**src/rtl/word_align_pkg.sv**
```systemverilog
// ============================================================================
// word_align_pkg : shared state encoding, default sync pattern, rotate helper
// Revision: 1.0
// ============================================================================
`default_nettype none

package word_align_pkg;

    localparam logic [1:0] HUNT    = 2'd0;
    localparam logic [1:0] CONFIRM = 2'd1;
    localparam logic [1:0] LOCKED  = 2'd2;

    localparam logic [15:0] DEFAULT_SYNC_WORD = 16'hA5C3;

    // Duplicating the word lets a plain right shift act as a 16-bit rotate.
    function automatic logic [15:0] rotr16(input logic [15:0] x, input logic [3:0] r);
        logic [31:0] w_dbl;
        w_dbl = {x, x} >> r;
        return w_dbl[15:0];
    endfunction

endpackage

`default_nettype wire

```
**src/rtl/sync_match16.sv**
```systemverilog
// ============================================================================
// sync_match16 : compares all 16 right-rotations of a word against the sync
//                pattern and reports the lowest matching rotation
// Revision: 1.0
// ============================================================================
`default_nettype none

module sync_match16
    import word_align_pkg::*;
(
    input  logic [15:0] in_data,
    input  logic [15:0] sync_word,
    output logic        hit,
    output logic [3:0]  hit_idx
);

    logic [15:0] w_hit_vec;

    for (genvar r = 0; r < 16; r++) begin : g_cmp
        assign w_hit_vec[r] = (rotr16(in_data, 4'(r)) == sync_word);
    end

    // Scanning downward leaves the lowest set index as the final winner.
    always_comb begin
        hit     = |w_hit_vec;
        hit_idx = 4'd0;
        for (int i = 15; i >= 0; i--) begin
            if (w_hit_vec[i]) begin
                hit_idx = 4'(i);
            end
        end
    end

endmodule

`default_nettype wire

```
**src/rtl/word_aligner16.sv**
```systemverilog
// ============================================================================
// word_aligner16 : hunts for a rotated sync word, confirms it, then
//                  de-rotates the stream until repeated sync slots are missed
// Revision: 1.0
// ============================================================================
`default_nettype none

module word_aligner16
    import word_align_pkg::*;
#(
    parameter logic [15:0] SYNC_WORD     = DEFAULT_SYNC_WORD,
    parameter int unsigned LOCK_COUNT    = 3,
    parameter int unsigned MAX_GAP       = 64,
    parameter int unsigned UNLOCK_MISSES = 4
) (
    input  logic        clk,
    input  logic        rst,
    input  logic        in_valid,
    input  logic [15:0] in_data,
    output logic        out_valid,
    output logic [15:0] out_data,
    output logic        out_is_sync,
    output logic        locked,
    output logic [3:0]  rot_amt
);

    localparam logic [3:0] C_LOCK_COUNT    = 4'(LOCK_COUNT);
    localparam logic [7:0] C_MAX_GAP       = 8'(MAX_GAP);
    localparam logic [3:0] C_UNLOCK_MISSES = 4'(UNLOCK_MISSES);

    logic [1:0]  r_state;
    logic [3:0]  r_hit_cnt;
    logic [7:0]  r_gap_cnt;
    logic [3:0]  r_miss_cnt;

    logic        w_hit;
    logic [3:0]  w_hit_idx;
    logic        w_hit_here;
    logic [7:0]  w_gap_inc;
    logic [1:0]  w_state;
    logic [3:0]  w_rot;
    logic [3:0]  w_hit_cnt;
    logic [7:0]  w_gap_cnt;
    logic [3:0]  w_miss_cnt;
    logic        w_miss_evt;
    logic        w_accept;
    logic [15:0] w_rot_data;

    sync_match16 u_match (
        .in_data   (in_data),
        .sync_word (SYNC_WORD),
        .hit       (w_hit),
        .hit_idx   (w_hit_idx)
    );

    assign w_hit_here = w_hit && (w_hit_idx == rot_amt);
    assign w_gap_inc  = (r_gap_cnt == 8'hFF) ? r_gap_cnt : r_gap_cnt + 8'd1;

    always_comb begin
        w_state    = r_state;
        w_rot      = rot_amt;
        w_hit_cnt  = r_hit_cnt;
        w_gap_cnt  = r_gap_cnt;
        w_miss_cnt = r_miss_cnt;
        w_miss_evt = 1'b0;
        if (in_valid) begin
            case (r_state)
                HUNT: begin
                    w_gap_cnt = w_gap_inc;
                    if (w_hit) begin
                        w_rot      = w_hit_idx;
                        w_hit_cnt  = 4'd1;
                        w_gap_cnt  = 8'd0;
                        w_miss_cnt = 4'd0;
                        w_state    = (LOCK_COUNT == 1) ? LOCKED : CONFIRM;
                    end
                end
                CONFIRM: begin
                    if (w_hit_here) begin
                        w_hit_cnt = r_hit_cnt + 4'd1;
                        w_gap_cnt = 8'd0;
                        if (r_hit_cnt + 4'd1 == C_LOCK_COUNT) begin
                            w_state    = LOCKED;
                            w_miss_cnt = 4'd0;
                        end
                    end else if (w_hit) begin
                        w_rot     = w_hit_idx;
                        w_hit_cnt = 4'd1;
                        w_gap_cnt = 8'd0;
                    end else begin
                        w_gap_cnt = w_gap_inc;
                        if (w_gap_inc == C_MAX_GAP) begin
                            w_state   = HUNT;
                            w_hit_cnt = 4'd0;
                        end
                    end
                end
                LOCKED: begin
                    if (w_hit_here) begin
                        w_gap_cnt  = 8'd0;
                        w_miss_cnt = 4'd0;
                    end else if (w_hit) begin
                        w_gap_cnt  = 8'd0;
                        w_miss_evt = 1'b1;
                    end else if (w_gap_inc == C_MAX_GAP) begin
                        w_gap_cnt  = 8'd0;
                        w_miss_evt = 1'b1;
                    end else begin
                        w_gap_cnt  = w_gap_inc;
                    end
                end
                default: begin
                    w_state = HUNT;
                end
            endcase
            // Miss counter clears on unlock so a later relock starts fresh.
            if (w_miss_evt) begin
                if (r_miss_cnt + 4'd1 == C_UNLOCK_MISSES) begin
                    w_state    = HUNT;
                    w_miss_cnt = 4'd0;
                end else begin
                    w_miss_cnt = r_miss_cnt + 4'd1;
                end
            end
        end
    end

    assign w_accept   = in_valid && (w_state == LOCKED);
    assign w_rot_data = rotr16(in_data, w_rot);

    always_ff @(posedge clk) begin
        if (rst) begin
            r_state     <= HUNT;
            r_hit_cnt   <= 4'd0;
            r_gap_cnt   <= 8'd0;
            r_miss_cnt  <= 4'd0;
            rot_amt     <= 4'd0;
            locked      <= 1'b0;
            out_valid   <= 1'b0;
            out_data    <= 16'h0000;
            out_is_sync <= 1'b0;
        end else begin
            r_state    <= w_state;
            r_hit_cnt  <= w_hit_cnt;
            r_gap_cnt  <= w_gap_cnt;
            r_miss_cnt <= w_miss_cnt;
            rot_amt    <= w_rot;
            locked     <= (w_state == LOCKED);
            out_valid  <= w_accept;
            if (w_accept) begin
                out_data    <= w_rot_data;
                out_is_sync <= (w_rot_data == SYNC_WORD);
            end
        end
    end

endmodule

`default_nettype wire
```
**config.mk**
```make
export PLATFORM = ihp-sg13g2
export DESIGN_NAME = word_aligner16
export DESIGN_NICKNAME = d
export VERILOG_FILES = /design/src/rtl/word_align_pkg.sv /design/src/rtl/sync_match16.sv /design/src/rtl/word_aligner16.sv
export SDC_FILE = /design/constraint.sdc
export NUM_CORES = 1
export LEC_CHECK = 0
export ABC_AREA = 1
export ABC_CLOCK_PERIOD_IN_PS = 3100
export BUFFER_PORTS_ARGS = -buffer_cell sg13g2_buf_2
export CAP_MARGIN = 15
export CORE_ASPECT_RATIO = 0.5
export CORE_UTILIZATION = 54
export CTS_CLUSTER_DIAMETER = 80
export DETAILED_ROUTE_END_ITERATION = 6
export PLACE_DENSITY_LB_ADDON = 0.12
export SYNTH_ARGS = -nofsm -noshare
export SYNTH_HDL_FRONTEND = slang
export SYNTH_HIERARCHICAL = 1
export SYNTH_SLANG_ARGS = --single-unit
export TNS_END_PERCENT = 100
```
**constraint.sdc**
```tcl
create_clock -name clk -period 3.1 [get_ports clk]
set_input_delay 0.62 -clock clk [delete_from_list [all_inputs] [get_ports clk]]
set_output_delay 0.62 -clock clk [all_outputs]
set_load 0.01 [all_outputs]
```
**ihp-sg13g2_excerpts/config.mk**
```make
# Excerpt of ihp-sg13g2/config.mk
# A value set with ?= is a default, which the design's own settings replace.
export DONT_USE_CELLS += \
sg13g2_lgcp_1 \
sg13g2_sighold \
sg13g2_slgcp_1 \
sg13g2_dfrbp_2
export IO_PLACER_V ?= Metal2
export IO_PLACER_H ?= Metal3
export MIN_ROUTING_LAYER    ?= Metal2
export MAX_ROUTING_LAYER    ?= Metal5
```
**ihp-sg13g2_excerpts/tech.lef**
```lef
# Excerpt of ihp-sg13g2/lef/sg13g2_tech.lef
LAYER Metal1
  TYPE ROUTING ;
  DIRECTION HORIZONTAL ;
  PITCH 0.42 ;
  WIDTH 0.16 ;
END Metal1
LAYER Metal2
  TYPE ROUTING ;
  DIRECTION VERTICAL ;
  PITCH 0.48 ;
  WIDTH 0.20 ;
END Metal2
LAYER Metal3
  TYPE ROUTING ;
  DIRECTION HORIZONTAL ;
  PITCH 0.42 ;
  WIDTH 0.20 ;
END Metal3
LAYER Metal4
  TYPE ROUTING ;
  DIRECTION VERTICAL ;
  PITCH 0.48 ;
  WIDTH 0.20 ;
END Metal4
LAYER Metal5
  TYPE ROUTING ;
  DIRECTION HORIZONTAL ;
  PITCH 0.42 ;
  WIDTH 0.20 ;
END Metal5
# Excerpt of ihp-sg13g2/lef/sg13g2_stdcell.lef
SITE CoreSite
  CLASS CORE ;
  SIZE 0.48 BY 3.78 ;
END CoreSite
```
**ihp-sg13g2_excerpts/setRC.tcl**
```tcl
# Excerpt of ihp-sg13g2/setRC.tcl
# kohm/um and pF/um, for estimates until the routed wires are extracted.
set_layer_rc -layer Metal2 -resistance 2.53519E-03 -capacitance 1.69121E-04
set_layer_rc -layer Metal3 -resistance 1.54329E-03 -capacitance 1.82832E-04
set_layer_rc -layer Metal4 -resistance 6.31424E-04 -capacitance 1.66454E-04
set_layer_rc -layer Metal5 -resistance 6.84051E-04 -capacitance 8.57431E-05
set_wire_rc -signal -resistance 2.07259E-03 -capacitance 1.73072E-04
set_wire_rc -clock -resistance 2.48603E-03 -capacitance 1.44812E-04
```
**ihp-sg13g2_excerpts/cells.lib**
```liberty
/* An excerpt, not the whole library; the values are those that the flow read. It holds, for a
   selection of cell families, the type with the most total area after synthesis of run 1. Some
   cells of the worst setup path after layout of run 1 are included. Some of that path's arcs have
   their delay table, in full. Of an arc's conditions, only those that set its delay on the path are
   kept. Other cells, attributes and tables are omitted. */
/* ihp-sg13g2/lib/sg13g2_stdcell_typ_1p20V_25C.lib */
library (sg13g2_stdcell_typ_1p20V_25C) {
  delay_model : table_lookup;
  capacitive_load_unit (1,pf);
  leakage_power_unit : "1pW";
  time_unit : "1ns";
  voltage_unit : "1V";
  nom_temperature : 25;
  nom_voltage : 1.2;
  operating_conditions (sg13g2_stdcell_typ_1p20V_25C) {
    process : 1;
    temperature : 25;
    voltage : 1.2;
  }
  lu_table_template (TIMING_DELAY_7x7ds1) {
    variable_1 : input_net_transition;
    variable_2 : total_output_net_capacitance;
  }
  cell (sg13g2_a22oi_1) {
    area : 10.8486;
    pin (Y) {
      direction : "output";
      function : "!((A1*A2)+(B1*B2))";
      timing () {
        related_pin : "A2";
        timing_sense : negative_unate;
        timing_type : combinational;
        when : "(A1 * B1)";
        cell_rise (TIMING_DELAY_7x7ds1) {
          index_1 ("0.0186, 0.0966, 0.174, 0.3294, 0.6408, 1.263, 2.5074");
          index_2 ("0.001, 0.0234, 0.039, 0.0648, 0.108, 0.18, 0.3");
          values ( \
            "0.0613914, 0.19217, 0.281642, 0.430346, 0.678371, 1.09188, 1.78201", \
            "0.0914372, 0.225951, 0.315976, 0.46448, 0.713476, 1.12657, 1.81727", \
            "0.110246, 0.254308, 0.345001, 0.493732, 0.742196, 1.15669, 1.84546", \
            "0.135567, 0.304329, 0.400462, 0.552075, 0.801306, 1.21529, 1.90483", \
            "0.166234, 0.383976, 0.495571, 0.660718, 0.918833, 1.33579, 2.02576", \
            "0.19977, 0.497113, 0.636707, 0.833165, 1.12242, 1.56313, 2.26241", \
            "0.24372, 0.647254, 0.836079, 1.09066, 1.4424, 1.95054, 2.70573" \
          );
        }
      }
    }
    pin (A1) {
      direction : "input";
      capacitance : 0.00310361;
    }
    pin (A2) {
      direction : "input";
      capacitance : 0.00309569;
    }
    pin (B1) {
      direction : "input";
      capacitance : 0.00303787;
    }
    pin (B2) {
      direction : "input";
      capacitance : 0.00301539;
    }
  }
  cell (sg13g2_buf_4) {
    area : 14.5152;
    pin (X) {
      direction : "output";
      function : "A";
      timing () {
        related_pin : "A";
        timing_sense : positive_unate;
        timing_type : combinational;
        cell_fall (TIMING_DELAY_7x7ds1) {
          index_1 ("0.0186, 0.0966, 0.174, 0.3294, 0.6408, 1.263, 2.5074");
          index_2 ("0.001, 0.0936, 0.156, 0.2592, 0.432, 0.72, 1.2");
          values ( \
            "0.0624446, 0.126646, 0.162059, 0.219971, 0.3164, 0.47678, 0.744084", \
            "0.0998451, 0.165055, 0.200625, 0.258456, 0.354944, 0.515315, 0.782426", \
            "0.124525, 0.191821, 0.227359, 0.285247, 0.381483, 0.541902, 0.809068", \
            "0.159644, 0.231784, 0.267445, 0.325087, 0.421314, 0.581694, 0.848629", \
            "0.206049, 0.287523, 0.324136, 0.381138, 0.476863, 0.636349, 0.903047", \
            "0.260422, 0.356317, 0.393672, 0.451581, 0.546171, 0.704788, 0.970741", \
            "0.316414, 0.433542, 0.476436, 0.536923, 0.632485, 0.792146, 1.05667" \
          );
        }
      }
    }
    pin (A) {
      direction : "input";
      capacitance : 0.00370215;
    }
  }
  cell (sg13g2_buf_8) {
    area : 23.5872;
    cell_leakage_power : 692.69;
    pin (X) {
      direction : "output";
      function : "A";
    }
    pin (A) {
      direction : "input";
      capacitance : 0.00856578;
    }
  }
  cell (sg13g2_dfrbpq_1) {
    area : 48.9888;
    cell_leakage_power : 510.516;
    pin (Q) {
      direction : "output";
      function : "IQ";
    }
    pin (CLK) {
      direction : "input";
      capacitance : 0.00276968;
    }
    pin (D) {
      direction : "input";
      capacitance : 0.00141962;
    }
    pin (RESET_B) {
      direction : "input";
      capacitance : 0.00508666;
    }
    ff (IQ,IQN) {
      clear : "RESET_B'";
      clocked_on : "CLK";
      next_state : "D";
    }
  }
  cell (sg13g2_nand2_1) {
    area : 7.2576;
    cell_leakage_power : 81.2456;
    pin (Y) {
      direction : "output";
      function : "!(A*B)";
    }
    pin (A) {
      direction : "input";
      capacitance : 0.00288593;
    }
    pin (B) {
      direction : "input";
      capacitance : 0.00297812;
    }
  }
  cell (sg13g2_nand3_1) {
    area : 9.072;
    pin (Y) {
      direction : "output";
      function : "!(A*B*C)";
      timing () {
        related_pin : "A";
        timing_sense : negative_unate;
        timing_type : combinational;
        cell_fall (TIMING_DELAY_7x7ds1) {
          index_1 ("0.0186, 0.0966, 0.174, 0.3294, 0.6408, 1.263, 2.5074");
          index_2 ("0.001, 0.0234, 0.039, 0.0648, 0.108, 0.18, 0.3");
          values ( \
            "0.0439296, 0.180243, 0.273306, 0.426913, 0.684112, 1.11264, 1.82685", \
            "0.0694206, 0.217081, 0.310674, 0.464647, 0.722055, 1.15111, 1.86538", \
            "0.0856332, 0.252329, 0.347774, 0.502035, 0.759518, 1.18809, 1.90242", \
            "0.108146, 0.311207, 0.416124, 0.575859, 0.834069, 1.2623, 1.97746", \
            "0.140848, 0.401689, 0.527262, 0.708536, 0.98259, 1.41476, 2.12781", \
            "0.187646, 0.531913, 0.692326, 0.915855, 1.23504, 1.70455, 2.43509", \
            "0.254861, 0.712685, 0.926169, 1.21319, 1.61689, 2.17871, 2.99382" \
          );
        }
      }
    }
    pin (A) {
      direction : "input";
      capacitance : 0.00287977;
    }
    pin (B) {
      direction : "input";
      capacitance : 0.00300949;
    }
    pin (C) {
      direction : "input";
      capacitance : 0.00297917;
    }
  }
  cell (sg13g2_xor2_1) {
    area : 14.5152;
    cell_leakage_power : 184.817;
    pin (X) {
      direction : "output";
      function : "(A^B)";
    }
    pin (A) {
      direction : "input";
      capacitance : 0.00574527;
    }
    pin (B) {
      direction : "input";
      capacitance : 0.00513561;
    }
  }
}
```
# == After elaboration in Yosys (flattened, before gate mapping) ==
# Cells that the tools add are included.
# totals
inputBits,19
wordCells,107
output_inout_bits,23
regBits,41
# classes
addsub,3
n_eq_ne,31
n_mux,53
shift,1
n_reduce_logical,10
# op_table
operator,n
"16-bit equality test, second input constant",17
4-bit 2-to-1 mux,29
8-bit 2-to-1 mux,6
32-bit by 4-bit right shift with 16-bit output,1
8-bit case mux with 3 select lines,1
2-bit 2-to-1 mux,8
4-bit case mux with 2 select lines,2
16-bit OR reduction,1
"3-bit != test, second input constant",4
4-bit case mux with 3 select lines,1
"4-bit by 1-bit adder with 4-bit output, second input constant",2
"8-bit by 1-bit adder with 8-bit output, second input constant",1
"8-bit by 7-bit equality test with 1-bit output, second input constant",1
"8-bit equality test, second input constant",1
2-bit case mux with 3 select lines,1
6-bit AND reduction,1
1-bit 2-to-1 mux,5
"2-bit equality test, second input constant",2
"4-bit by 2-bit equality test with 1-bit output, second input constant",1
"4-bit by 3-bit equality test with 1-bit output, second input constant",1
4-bit equality test,1
"4-bit != test, second input constant",1
4-bit AND reduction,1
4-bit nonzero test,1
7 further kinds,8

# == Depth between registers and ports, before layout ==
# Gate-level depths: netlist of run 1.
# depth
depth_word,26
mapped_depth,38
mapped_depth_nobuf,36

# == Cells and area by module ==
# Netlist of run 1, hierarchy kept.
# modules_own_cells
mod,seq_area_each_um2,cells_each,area_each_um2,instances
sync_match16,0.0,513,6972.8,1
word_aligner16,2008.5,477,5659.1,1

# == Least setup slack after synthesis of run 1 ==
# No wires, ideal clock.
# synth_path
path_type,input to register
startpoint,input port in_data[3]
endpoint,register out_data[3]
cell_stages,33
path_buffers,3
t_required_ns,2.978
setup_time_ns,0.122
setup_slack_ns,0.262
arrival_ns,2.716
path_cell_list,buf_16 -> xor2_1 -> nor2_1 -> nand2_1 -> nor2_2 -> nand2_1 -> nand2_2 -> nand2_2 -> nand2_2 -> nand2_1 -> nand2_2 -> nand2_1 -> nand2_2 -> nand2_2 -> nand2_2 -> nand2_2 -> nand2_2 -> nand2_2 -> nand2_2 -> a21oi_2 -> xor2_1 -> nor4_1 -> nand2_1 -> nor2b_1 -> inv_1 -> o21ai_1 -> nand2_2 -> nand2_2 -> nand2_2 -> buf_8 -> buf_8 -> o21ai_1 -> a21oi_1
# synth_via
elab_chain_len,26
elab_cells_between_ends,53
classes_between,18 x eq/ne; 1 x shift; 31 x mux; 3 x reduce/logical
# synth_lines
item,line_no,text
start: declaration,word_aligner16.sv:19,"input logic [15:0] in_data,"
16-bit equality test,sync_match16.sv:20,"assign w_hit_vec[r] = (rotr16(in_data, 4'(r)) == sync_word);"
4-bit 2-to-1 mux (15 in series),sync_match16.sv:28,if (w_hit_vec[i]) begin
4-bit 2-to-1 mux *,sync_match16.sv:28,
named net w_hit_idx[0],word_aligner16.sv:37,logic [3:0] w_hit_idx;
4-bit equality test,word_aligner16.sv:56,assign w_hit_here = w_hit && (w_hit_idx == rot_amt);
1-bit logical AND,word_aligner16.sv:56,
2-bit 2-to-1 mux / 1-bit 2-to-1 mux (equally long branches),"word_aligner16.sv:79, word_aligner16.sv:99",
2-bit case mux with 3 select lines / 1-bit 2-to-1 mux (equally long branches),word_aligner16.sv:67,case (r_state)
2-bit 2-to-1 mux / 1-bit 2-to-1 mux (equally long branches),"word_aligner16.sv:118, word_aligner16.sv:66",
2-bit 2-to-1 mux,word_aligner16.sv:117,if (w_miss_evt) begin
2-bit 2-to-1 mux,word_aligner16.sv:66,if (in_valid) begin
2-bit equality test,word_aligner16.sv:128,assign w_accept = in_valid && (w_state == LOCKED);
1-bit logical AND,word_aligner16.sv:128,
end signal: assignment,word_aligner16.sv:151,out_data <= w_rot_data;
end: declaration,word_aligner16.sv:21,"output logic [15:0] out_data,"
# Mark *: on every way through the listed nets, which the timed path passes. The rest lies on a longest branch. The select of a mux whose other input is x is not followed.
# A chain may end at the register's enable or synchronous reset.

# == Final worst setup path of run 1 ==
# layout_path
startpoint,input port in_data[3]
endpoint,register out_is_sync
# layout_via
elab_chain_len,26
elab_cells_between_ends,54
classes_between,19 x eq/ne; 1 x shift; 31 x mux; 3 x reduce/logical
# layout_lines
item,line_no,text
16-bit equality test,sync_match16.sv:20,
4-bit 2-to-1 mux (15 in series),sync_match16.sv:28,
4-bit 2-to-1 mux *,sync_match16.sv:28,
named net w_hit_idx[0],word_aligner16.sv:37,
"parallel branches: the longest is 9 deep, another holds 32-bit by 4-bit right shift with 16-bit output",n/a,
end signal: assignment,word_aligner16.sv:152,out_is_sync <= (w_rot_data == SYNC_WORD);
end: declaration,word_aligner16.sv:22,"output logic out_is_sync,"
# Mark *: on every way through the listed nets, which the timed path passes. The select of a mux whose other input is x is not followed.

# == Use of the excerpt's cells after synthesis of run 1 ==
# synth_cell_usage
lib_cell,n,total_area_um2
dfrbpq_1,41,2008.5
xor2_1,112,1625.7
nand2_1,192,1393.5
buf_8,49,1155.8
nand3_1,80,725.8
a22oi_1,47,509.9
buf_4,11,159.7
types not in the excerpt (26),458,5053.1
all cells,990,12631.9

# == Slew, load and delay along the final worst setup path of run 1 ==
# With extracted wires. A load is pins plus wire; the timer also models wire resistance, so a delay can differ from the table's value at that load.
# layout_launch
path_type,input to register
port_arrival_ns,0.6200
# layout_arcs
lib_cell,pins,edge_in_out,wire_delay_in_ns,input_transition_ns,fanout,load_pF,cell_delay_ns,out_arrival_ns
buf_4,A -> X,fall -> fall,0.0002,0.0003,6,0.0568,0.0916,0.7118
buf_4,A -> X,fall -> fall,0.0012,0.0567,7,0.0481,0.1132,0.8262
a22oi_1,A2 -> Y,fall -> rise,0.0002,0.0509,1,0.0069,0.1088,0.9352
nand4_1,A -> Y,rise -> fall,0.0001,0.0928,1,0.0112,0.1669,1.1022
nor4_1,D -> Y,fall -> rise,0.0002,0.1586,1,0.0089,0.2083,1.3107
nand3_1,A -> Y,rise -> fall,0.0001,0.2129,2,0.0120,0.1779,1.4887
nand2_2,B -> Y,fall -> rise,0.0001,0.1463,1,0.0066,0.0688,1.5577
nand2_2,A -> Y,rise -> fall,0.0000,0.0492,1,0.0063,0.0486,1.6064
nand2_2,A -> Y,fall -> rise,0.0000,0.0359,1,0.0072,0.0342,1.6406
nand2_2,A -> Y,rise -> fall,0.0001,0.0299,1,0.0061,0.0423,1.6830
nand2_2,A -> Y,fall -> rise,0.0000,0.0319,1,0.0075,0.0336,1.7166
nand2_2,A -> Y,rise -> fall,0.0001,0.0299,1,0.0061,0.0423,1.7590
[5 not listed],n/a,n/a,n/a,n/a,n/a,n/a,n/a,n/a
buf_8,A -> X,rise -> rise,0.0005,0.1050,8,0.0407,0.1120,2.2723
nand2_2,A -> Y,rise -> fall,0.0003,0.0359,2,0.0102,0.0535,2.3261
nand3_1,A -> Y,fall -> rise,0.0001,0.0456,1,0.0052,0.0471,2.3733
nand3_1,B -> Y,rise -> fall,0.0000,0.0450,2,0.0186,0.1708,2.5442
buf_1,A -> X,fall -> fall,0.0003,0.1730,1,0.0038,0.1125,2.6570
nand3_1,B -> Y,fall -> rise,0.0000,0.0276,1,0.0068,0.0495,2.7066
nand2_2,A -> Y,rise -> fall,0.0001,0.0612,2,0.0095,0.0600,2.7666
nor2_2,A -> Y,fall -> rise,0.0001,0.0460,1,0.0047,0.0589,2.8256
nand2_1,B -> Y,rise -> fall,0.0000,0.0422,1,0.0080,0.0725,2.8982
nor2_2,A -> Y,fall -> rise,0.0001,0.0601,1,0.0041,0.0616,2.9598
nand3_1,A -> Y,rise -> fall,0.0000,0.0447,1,0.0044,0.0735,3.0334
nand2_1,A -> Y,fall -> rise,0.0000,0.0645,1,0.0026,0.0407,3.0741
# layout_capture
arrival_ns,3.0741
t_required_ns,3.1567
setup_slack_ns,0.0826

==> results.txt, run 1 <==
Status = complete, no violations
Clk sinks = 41
Final Max Tran Viols = 0
Clock buffer depth = 2
Post-route minimum period = 3020 ps
CP max stage cell = nor4_1
Ys flop type = dfrbpq_1
Class of the worst hold path = register to register
DR WL/cell = 23.5 um
Leak = 581 nW
Total GRT Usage = 0.106
FMAX = 331 MHz
Cell depth of the worst hold path = 2
First DRT Iteration DRCs = 643
Area grow syn2layout = 18.6%
Later-pin clock latency in the skew report = 180 ps
Synth Instances = 990
Worst slew pin tran = 303 ps
Initial Util = 0.553
Gr ovfl total = 0
Clock skew = 5.82 ps
Die footprint = 36000 um2
CP required = 3160 ps
DRC errors left = 0
CP max FO = 8
Crit. End Element = register
Element type at the critical path start = input pin
R2r worst-path depth = 15
Placed cells = 1211
Max incr delay on CP = 210 ps
Layout Nets = 1289
# hold bufs at CTS = 0
Cell Count, Final, Fillers Out = 1275
# port buffers = 41
Site Rows = 28
Core region area = 22900 um2
Final Hold Violating Endpoints = 0
Via/cell ratio = 5.93
Vias = 7561
TritonCTS clock tree = done
ANT nets after route = 0
Well-Tap Cells = 0
RSZ-0062 raised after global routing = yes
Utilization after layout = 0.655
Pwr Density = 105 nW/um2
Initial antenna violation count = 0
GP Congestion = 0.528
Final period util = 0.973
Yosys Warn Count = 4
Top Ports = 42
Worst path most repeated cell = nand2_2
1st-pass router iterations = 5
First-pass GRT wire length = 45.6 mm
Clock-pin slew on the worst setup and hold paths = 30 ps
Sequential area share after synthesis = 0.159
CP Data Arrival Time = 3070 ps
Die Y = 143 um
Max-fanout violation count = 0
Final WL = 30.0 mm
Share of cells above drive strength 1 = 0.204
Post-Syn Area = 12600 um2
MaxCap Viol Count = 0
Routed wl Metal3 = 13.8 mm
Final setup fails = 0
CTS H-tree lvls = 3
Setup CP Type = input pin to register
Largest net degree at the start of global routing = 18
Worst vdd ir = 4.53 mV
CTS Buf Count = 9
Vias in the first global route = 7217
#FFs+latches synth = 41
Chip width = 251 um
Final total power = 1.57 mW
Routed Metal4 length = 1.97 mm
ANT cells = 0
CTS root buffer = buf_8
Relative slew slack = 0.879
Hpwl dp = 21.9 mm
WL Metal2 = 14.1 mm
Syn_area_per_cell = 12.8 um2
Yosys cell types = 33
cell usage after synthesis, drive strengths merged, types with 3 or more instances:
master / n / share of area
dfrbpq: 41 / 0.16
xnor2: 99 / 0.11
nor3: 8 / 0.0057
nor4: 28 / 0.027
a221oi: 3 / 0.0034
nand2b: 14 / 0.010
inv: 65 / 0.032
xor2: 112 / 0.13
nand4: 31 / 0.027
nand2: 214 / 0.13
o21ai: 29 / 0.021
nor2: 72 / 0.044
and2: 12 / 0.0086
a21oi: 39 / 0.029
nand3: 80 / 0.057
a22oi: 47 / 0.040
nor2b: 7 / 0.0053
buf: 85 / 0.16
critical path: cells and delay by family:
family	cells	cell delay [ps]
AOI/OAI and AO/OA	2	180
and+or+nand+nor	22	1790
buffers and inverters	5	460
routing by layer:
| layer | share of wire | track usage | vias up |
|---|---|---|---|
| Metal5 | 0.0037 | 0.000486 | - |
| Metal4 | 0.066 | 0.00338 | 14 |
| Metal3 | 0.46 | 0.182 | 358 |
| Metal2 | 0.47 | 0.247 | 3409 |
| Metal1 | - | - | 3780 |
path summary, 6_finish.rpt:
| kind | from | end | slack (ps) |
|---|---|---|---|
| setup / recovery | in_data[3] | out_is_sync | 80 |
| hold / removal | out_data[14] | out_data[14] | 290 |
| setup reg to reg | r_gap_cnt[1] | out_is_sync | 1360 |
| hold reg to reg | out_data[14] | out_data[14] | 290 |
metrics by stage:
stage          hold slack (ps)  area [um2]  TNS [ps]  setup WS, ps
2_1_floorplan              274       13000         0           262
3_3_place_gp               276       13600     -2150          -137
3_5_place_dp               278       13600     -3400          -191
4_1_cts                    288       13900         0        0.0939
5_1_grt                    302       15000      -407         -92.8
6_report                   286       15000         0          82.6
logic make-up after synthesis:
logic type / share of synthesized area
other: 0.00115
AND/OR/NAND/NOR: 0.314
XOR/XNOR: 0.242
buffers and inverters: 0.187
AO/OA/AOI/OAI: 0.0960
flip-flops: 0.159
what timing repair did:
action,CTS,global route
setup buffers,0,48
gates resized for setup,0,128
hold endpoints to repair,0,0
setup endpoints to repair,0,25
flip-flops by register name, summed over array words and instances (netlist names):
register	count
r_miss_cnt	4
out_data	16
r_state	2
r_gap_cnt	8
rot_amt	4
out_valid	1
r_hit_cnt	4
out_is_sync	1
locked	1
power breakdown:
part           internal (mW)  switching (mW)
Sequential             0.718         0.00104
Clock                  0.220           0.150
Combinational          0.217           0.265
final cells by class:
type | instances | area [um2]
repair buffers | 299 | 3350
fillers | 1253 | 7880
tie cells | 57 | 414
multi-input cells | 797 | 8560
inverters | 65 | 410
clock buffers | 9 | 212
flip-flops and latches | 41 | 2010
clock inverters | 7 | 38.1
cell usage in the layout (no fill, tap or decap), drive strengths merged:
cell	instances
a21o	2
a21oi	39
a221oi	3
a22oi	47
and2	12
buf	308
dfrbpq	41
inv	72
nand2	214
nand2b	14
nand3	80
nand4	31
nor2	72
nor2b	7
nor3	8
nor4	28
o21ai	29
tiehi	49
tielo	8
xnor2	99
xor2	112
Note: power is estimated with default switching activity, not from simulation.
==> run 2: changes to the inputs <==
--- a/config.mk
+++ b/config.mk
@@ -8,7 +8,7 @@
 export ABC_AREA = 1
 export ABC_CLOCK_PERIOD_IN_PS = 3100
 export BUFFER_PORTS_ARGS = -buffer_cell sg13g2_buf_2
-export CAP_MARGIN = 15
+export CAP_MARGIN = 30
 export CORE_ASPECT_RATIO = 0.5
 export CORE_UTILIZATION = 54
 export CTS_CLUSTER_DIAMETER = 80
==> constraint.sdc (replaced) <==
create_clock -name clk -period 3.1 [get_ports clk]
set_input_delay 0.31 -clock clk [delete_from_list [all_inputs] [get_ports clk]]
set_output_delay 0.31 -clock clk [all_outputs]
set_load 0.01 [all_outputs]
==> results.txt, run 2 (synthesized netlist as in run 1, its figures left out) <==
Largest net degree at the start of global routing = 18 (unchanged)
Total GRT Usage = 0.104 (-0.00218)
Die footprint = 36000 um2 (unchanged)
DR WL/cell = 25.2 um (+7.1%)
Most flops, register = out_data
Final Cell Area = 12700 um2 (-15%)
1st-pass router iterations = 5 (unchanged)
CTS H-tree lvls = 3 (unchanged)
P_sw = 394 uW (-5.4%)
Internal Pwr Total = 1.10 mW (-5.1%)
Crit. End Element = register
Pwr Density = 117 nW/um2 (+12%)
Placed cells = 1104 (-8.8%)
Hpwl dp = 21.4 mm (-2.6%)
Max incr delay on CP = 270 ps (+60 ps)
Share of cells above drive strength 1 = 0.128 (-0.0756)
Post-DP Area = 12400 um2 (-9.2%)
Well-Tap Cells = 0 (unchanged)
Cell Count, Final, Fillers Out = 1122 (-12%)
Layout Nets = 1136 (-12%)
Core region area = 22900 um2 (unchanged)
Later-pin clock latency in the skew report = 170 ps (about the same)
Reg-to-reg setup timing slack = 1320 ps (-40 ps)
Clock skew = 4.34 ps (-1.47 ps)
Worst vdd ir = 6.35 mV (+40%)
CP required = 3150 ps (about the same)
Max-fanout violation count = 0 (unchanged)
Clock buffer depth = 2 (unchanged)
Via/cell ratio = 6.22 (+4.8%)
Routed Metal4 length = 1.71 mm (-13%)
GP Congestion = 0.515 (-2.5%)
Clock-pin slew on the worst setup and hold paths = 30 ps (about the same)
Setup Slack @ Placement = -17.4 ps (+173 ps)
First DRT Iteration DRCs = 517 (-20%)
FMAX = 349 MHz (+5.3%)
Final Max Tran Viols = 0 (unchanged)
Hold WS = 286 ps (-0.0410 ps)
Final period util = 0.924 (-0.0490)
Worst path top cell family by delay = simple AND/OR/NAND/NOR gates
Setup CP Type = input pin to register
Switch share = 0.264 (-0.000712)
Leak = 674 nW (+16%)
ANT nets after route = 0 (unchanged)
Vias in the first global route = 6885 (-4.6%)
Initial antenna violation count = 0 (unchanged)
Class of the worst hold path = register to register
DRC errors left = 0 (unchanged)
Die Y = 143 um (unchanged)
Worst path most repeated cell = nand2_1
Chip width = 251 um (unchanged)
First-pass GRT wire length = 44.3 mm (-2.9%)
Clk sinks = 41 (unchanged)
CP max stage cell = nor4_1
# port buffers = 41 (unchanged)
Relative slew slack = 0.882 (+0.00248)
Sequential share of power = 0.483 (+0.026)
Element type at the critical path start = input pin
Post-route minimum period = 2870 ps (-152 ps)
CTS Buf Count = 9 (unchanged)
Utilization after layout = 0.556 (-0.0997)
TNS Setup = 0 ps (unchanged)
WL Metal2 = 13.1 mm (-7.2%)
CP Data Arrival Time = 2920 ps (-150 ps)
Area grow syn2layout = 0.574%
ANT cells = 0 (unchanged)
Gr ovfl total = 0 (unchanged)
Final worst slack = 234 ps (+152 ps)
Vias = 6975 (-7.8%)
Site Rows = 28 (unchanged)
Final WL = 28.3 mm (-5.7%)
MaxCap Viol Count = 0 (unchanged)
Top Ports = 42 (unchanged)
Max reg flops = 16 (unchanged)
Final total power = 1.49 mW (-5.2%)
Routed wl Metal3 = 13.4 mm (-2.9%)
Most common cell after layout, fill and taps aside = nand2_1
Most frequent cells in the layout = nand2_1, xor2_1, xnor2_1
Crit path buf inv count = 5 (unchanged)
CTS root buffer = buf_8
Clock group share of total power = 0.248 (+0.012)
Status = complete, no violations
Initial Util = 0.553 (unchanged)
Final setup fails = 0 (unchanged)
CP max FO = 8 (unchanged)
Biggest regs = out_data: 16 flops, r_gap_cnt: 8 flops
Worst slew pin tran = 297 ps (-6.22 ps)
Final Hold Violating Endpoints = 0 (unchanged)
# hold bufs at CTS = 0 (unchanged)
Comb power frac = 0.269 (-0.038)
TritonCTS clock tree = done
run 2: final cells by class:
cell class / count / area (um2)
fillers: 1415 / 10200
multi-input cells: 797 / 8260
flip-flops and latches: 41 / 2010
repair buffers: 146 / 1370
tie cells: 57 / 414
inverters: 65 / 405
clock buffers: 9 / 212
clock inverters: 7 / 38.1
run 2: power groups by stage:
| stage | Clock, mW | Sequential [mW] | Combinational, mW |
|---|---|---|---|
| final | 0.370 | 0.719 | 0.402 |
| after global routing | 0.404 | 0.719 | 0.433 |
| after CTS | 0.383 | 0.719 | 0.364 |
| after detailed placement | 0 | 0.726 | 0.363 |
| after global placement | 0 | 0.726 | 0.359 |
| after floorplan | 0 | 0.726 | 0.371 |
run 2: per-layer routing:
layer	vias to the layer above	GRT usage	share of wire
Metal1	3462	-	-
Metal5	-	0	0.0023
Metal4	11	0.00775	0.061
Metal3	337	0.175	0.47
Metal2	3165	0.243	0.46
run 2: worst paths after layout:
check	startpoint	endpoint	cells past startpoint
worst min register to register	out_data[4]	out_data[4]	2
worst max-delay path	in_data[2]	out_is_sync	26
worst max register to register	r_gap_cnt[1]	out_data[0]	15
worst min-delay path	out_data[4]	out_data[4]	2
run 2: worst min-delay path, delay by kind of cell, from the launching register on:
| family | cells | cell delay [ps] |
|---|---|---|
| AO/OA/AOI/OAI | 1 | 50 |
| buffers and inverters | 1 | 30 |
| flip-flops | 1 | 170 |
run 2: repair_timing:
item,4_1_cts,5_1_grt
resized for setup,0,14
setup buffers,0,2
setup endpoints to repair,0,16
==> run 3: changes to the inputs <==
--- a/config.mk
+++ b/config.mk
@@ -6,7 +6,7 @@
 export NUM_CORES = 1
 export LEC_CHECK = 0
 export ABC_AREA = 1
-export ABC_CLOCK_PERIOD_IN_PS = 3100
+export ABC_CLOCK_PERIOD_IN_PS = 3400
 export BUFFER_PORTS_ARGS = -buffer_cell sg13g2_buf_2
 export CAP_MARGIN = 30
 export CORE_ASPECT_RATIO = 0.5
@@ -16,6 +16,5 @@
 export PLACE_DENSITY_LB_ADDON = 0.12
 export SYNTH_ARGS = -nofsm -noshare
 export SYNTH_HDL_FRONTEND = slang
-export SYNTH_HIERARCHICAL = 1
 export SYNTH_SLANG_ARGS = --single-unit
 export TNS_END_PERCENT = 100
==> constraint.sdc (replaced) <==
create_clock -name clk -period 3.4 [get_ports clk]
set_input_delay 0.34 -clock clk [delete_from_list [all_inputs] [get_ports clk]]
set_output_delay 0.34 -clock clk [all_outputs]
set_load 0.01 [all_outputs]
==> results.txt, run 3 <==
Status = complete, no violations
TNS Setup = 0 ps (unchanged)
CTS root buffer = buf_8
Pwr Density = 130 nW/um2 (+11%)
GP Congestion = 0.529 (+2.7%)
# hold bufs at CTS = 0 (unchanged)
WP depth = 22 (-15%)
Synth area leader = dfrbpq_1
Share of cells above drive strength 1 = 0.157 (+0.0282)
CP max FO = 8 (unchanged)
Later-pin clock latency in the skew report = 170 ps (about the same)
Total GRT Usage = 0.0884 (-0.0158)
Worst Setup EP = out_is_sync
Site Rows = 22 (-21%)
Top cells by area, synth = dfrbpq_1, nand2_1, nand3_1
CP required = 3450 ps (+300 ps)
Sequential area share after synthesis = 0.241 (+0.0822)
Setup CP Type = input pin to register
Syn_area_per_cell = 11.4 um2 (-10%)
Clock skew = 3.62 ps (-0.721 ps)
CTS Buf Count = 9 (unchanged)
Worst vdd ir = 6.38 mV (+0.45%)
Post-Syn Area = 8330 um2 (-34%)
Worst slew pin tran = 397 ps (+101 ps)
DR WL/cell = 21.1 um (-16%)
Relative slew slack = 0.842 (-0.0402)
Gr ovfl total = 0 (unchanged)
First-pass GRT wire length = 27.8 mm (-37%)
Routed wl Metal3 = 8.49 mm (-36%)
Hold WS = 306 ps (+20.0 ps)
Leading cell type by number of instances after synthesis = nand2_1
RSZ-0062 raised after global routing = no
Largest net degree at the start of global routing = 9 (-9)
Chip width = 211 um (-16%)
Most frequent cells in the layout = nand2_1, nand3_1, nor2_1
Final setup fails = 0 (unchanged)
Element type at the critical path start = input pin
Crit-path cells = buf_2 > buf_1 > nand2_1 > nor2_1 > nand4_1 > nand3_1 > nor2_2 > nand2_2 > nand2_2 > a21oi_1 > buf_1 > buf_2 > nand3_1 > nand2_1 > nand2_2 > nand3_1 > nand2_2 > nor2_2 > nand2_1 > nor2b_1 > nand3_1 > a21oi_1
WL Metal2 = 8.15 mm (-38%)
Vias = 4728 (-32%)
Top Ports = 42 (unchanged)
ANT cells = 0 (unchanged)
Reg-to-reg setup timing slack = 1010 ps (-310 ps)
Synth Instances = 729 (-26%)
Yosys top cell area share = 0.241 (+0.0822)
Final Max Tran Viols = 0 (unchanged)
Most flops, register = out_data
Reg2reg start = r_gap_cnt[0]
Class of the worst hold path = register to register
Via/cell ratio = 5.74 (-7.7%)
FMAX = 359 MHz
Biggest regs = out_data: 16 flops, r_gap_cnt: 8 flops
Clk sinks = 41 (unchanged)
Max-fanout violation count = 0 (unchanged)
Initial Util = 0.571 (+0.0189)
Initial antenna violation count = 0 (unchanged)
Clock buffer depth = 2 (unchanged)
Most common cell after layout, fill and taps aside = nand2_1
Area grow syn2layout = 4.12%
ANT nets after route = 0 (unchanged)
TritonCTS clock tree = done
Crit. End Element = register
DRC errors left = 0 (unchanged)
CP Data Arrival Time = 2830 ps (-90 ps)
CTS H-tree lvls = 3 (unchanged)
Crit path buf inv count = 4 (-1)
Die footprint = 25900 um2 (-28%)
Utilization after layout = 0.595 (+0.0392)
Ys flop type = dfrbpq_1
FILL cells = 908 (-36%)
Well-Tap Cells = 0 (unchanged)
Yosys Warn Count = 1 (-3)
1st-pass router iterations = 5 (unchanged)
Die Y = 123 um (-14%)
Final period util = 0.819
Crit path launch = in_data[10]
#FFs+latches synth = 41 (unchanged)
Synth cell count leaders = nand2_1, nand3_1, nor2_1
Layout Nets = 838 (-26%)
# port buffers = 41 (unchanged)
Final WL = 17.4 mm (-38%)
Max reg flops = 16 (unchanged)
Worst path top cell family by delay = simple AND/OR/NAND/NOR gates
Core region area = 14600 um2 (-36%)
MaxCap Viol Count = 0 (unchanged)
CTS-repair resized insts = 0 (unchanged)
Max incr delay on CP = 360 ps (+90 ps)
Clock-pin slew on the worst setup and hold paths = 30 ps (about the same)
Hpwl dp = 14.7 mm (-31%)
Post-route minimum period = 2780 ps
Post-CTS Setup Bufs = 0 (unchanged)
Leak = 388 nW (-42%)
R2r worst-path depth = 16 (+1)
First DRT Iteration DRCs = 259 (-50%)
Vias in the first global route = 4808 (-30%)
Final Hold Violating Endpoints = 0 (unchanged)
CP max stage cell = a21oi_1
Routed Metal4 length = 764 um (-55%)
Yosys cell types = 32 (-3.0%)
Reg-to-reg endpoint = out_data[12]
## run 3: how the worst min path moves through the flow
| stage | start | end | slack (ps) | cells past startpoint |
|---|---|---|---|---|
| floorplan | r_miss_cnt[0] | r_miss_cnt[0] | 280 | 2 |
| global placement | r_hit_cnt[1] | r_hit_cnt[1] | 290 | 2 |
| detailed placement | r_hit_cnt[1] | r_hit_cnt[1] | 300 | 2 |
| CTS | r_hit_cnt[1] | r_hit_cnt[1] | 310 | 2 |
| global route | r_hit_cnt[1] | r_hit_cnt[1] | 320 | 2 |
| finish | r_hit_cnt[1] | r_hit_cnt[1] | 310 | 2 |
## run 3: final cells by class
type	instances	area [um2]	share of cell area
multi-input cells	580	5000	0.576
flip-flops and latches	41	2010	0.232
repair buffers	76	628	0.0724
inverters	70	490	0.0565
tie cells	41	298	0.0343
clock buffers	9	212	0.0245
clock inverters	7	38.1	0.00440
## run 3: kinds of logic (layout without fill, tap and decap cells)
family,count (synthesis),in the layout,synth area share
DFF,41,41,0.241
xor gates and xnor gates,7,7,0.0122
buffers and inverters,107,162,0.158
and+or+nand+nor,501,501,0.508
AOI/OAI and AO/OA,72,72,0.0802
other,1,41,0.000872
## run 3: layer usage
layer | vias up | GRT usage | share of wire
Metal1 | 2519 | - | -
Metal4 | 0 | 0.00428 | 0.044
Metal2 | 2069 | 0.198 | 0.47
Metal3 | 140 | 0.156 | 0.49
Metal5 | - | 0 | 0
## run 3: worst min-delay path: stages (launching register included)
cell and delay, ps:
dfrbpq_1 180, a21oi_1 50, nor3_1 40
## run 3: per-stage QoR
stage                     instances  worst slack (ps)  cell area, um2  power, mW
final                           824               615            8670       1.12
after global routing            824               348            8670       1.16
after CTS                       824               664            8670       1.13
after detailed placement        808               482            8420      0.796
after global placement          808               546            8420      0.794
after floorplan                 769              1300            8620      0.787
## run 3: report_power, final
| group | internal (mW) | switching [mW] |
|---|---|---|
| combinational | 0.0386 | 0.0902 |
| clock | 0.200 | 0.130 |
| sequential | 0.661 | 0.00363 |
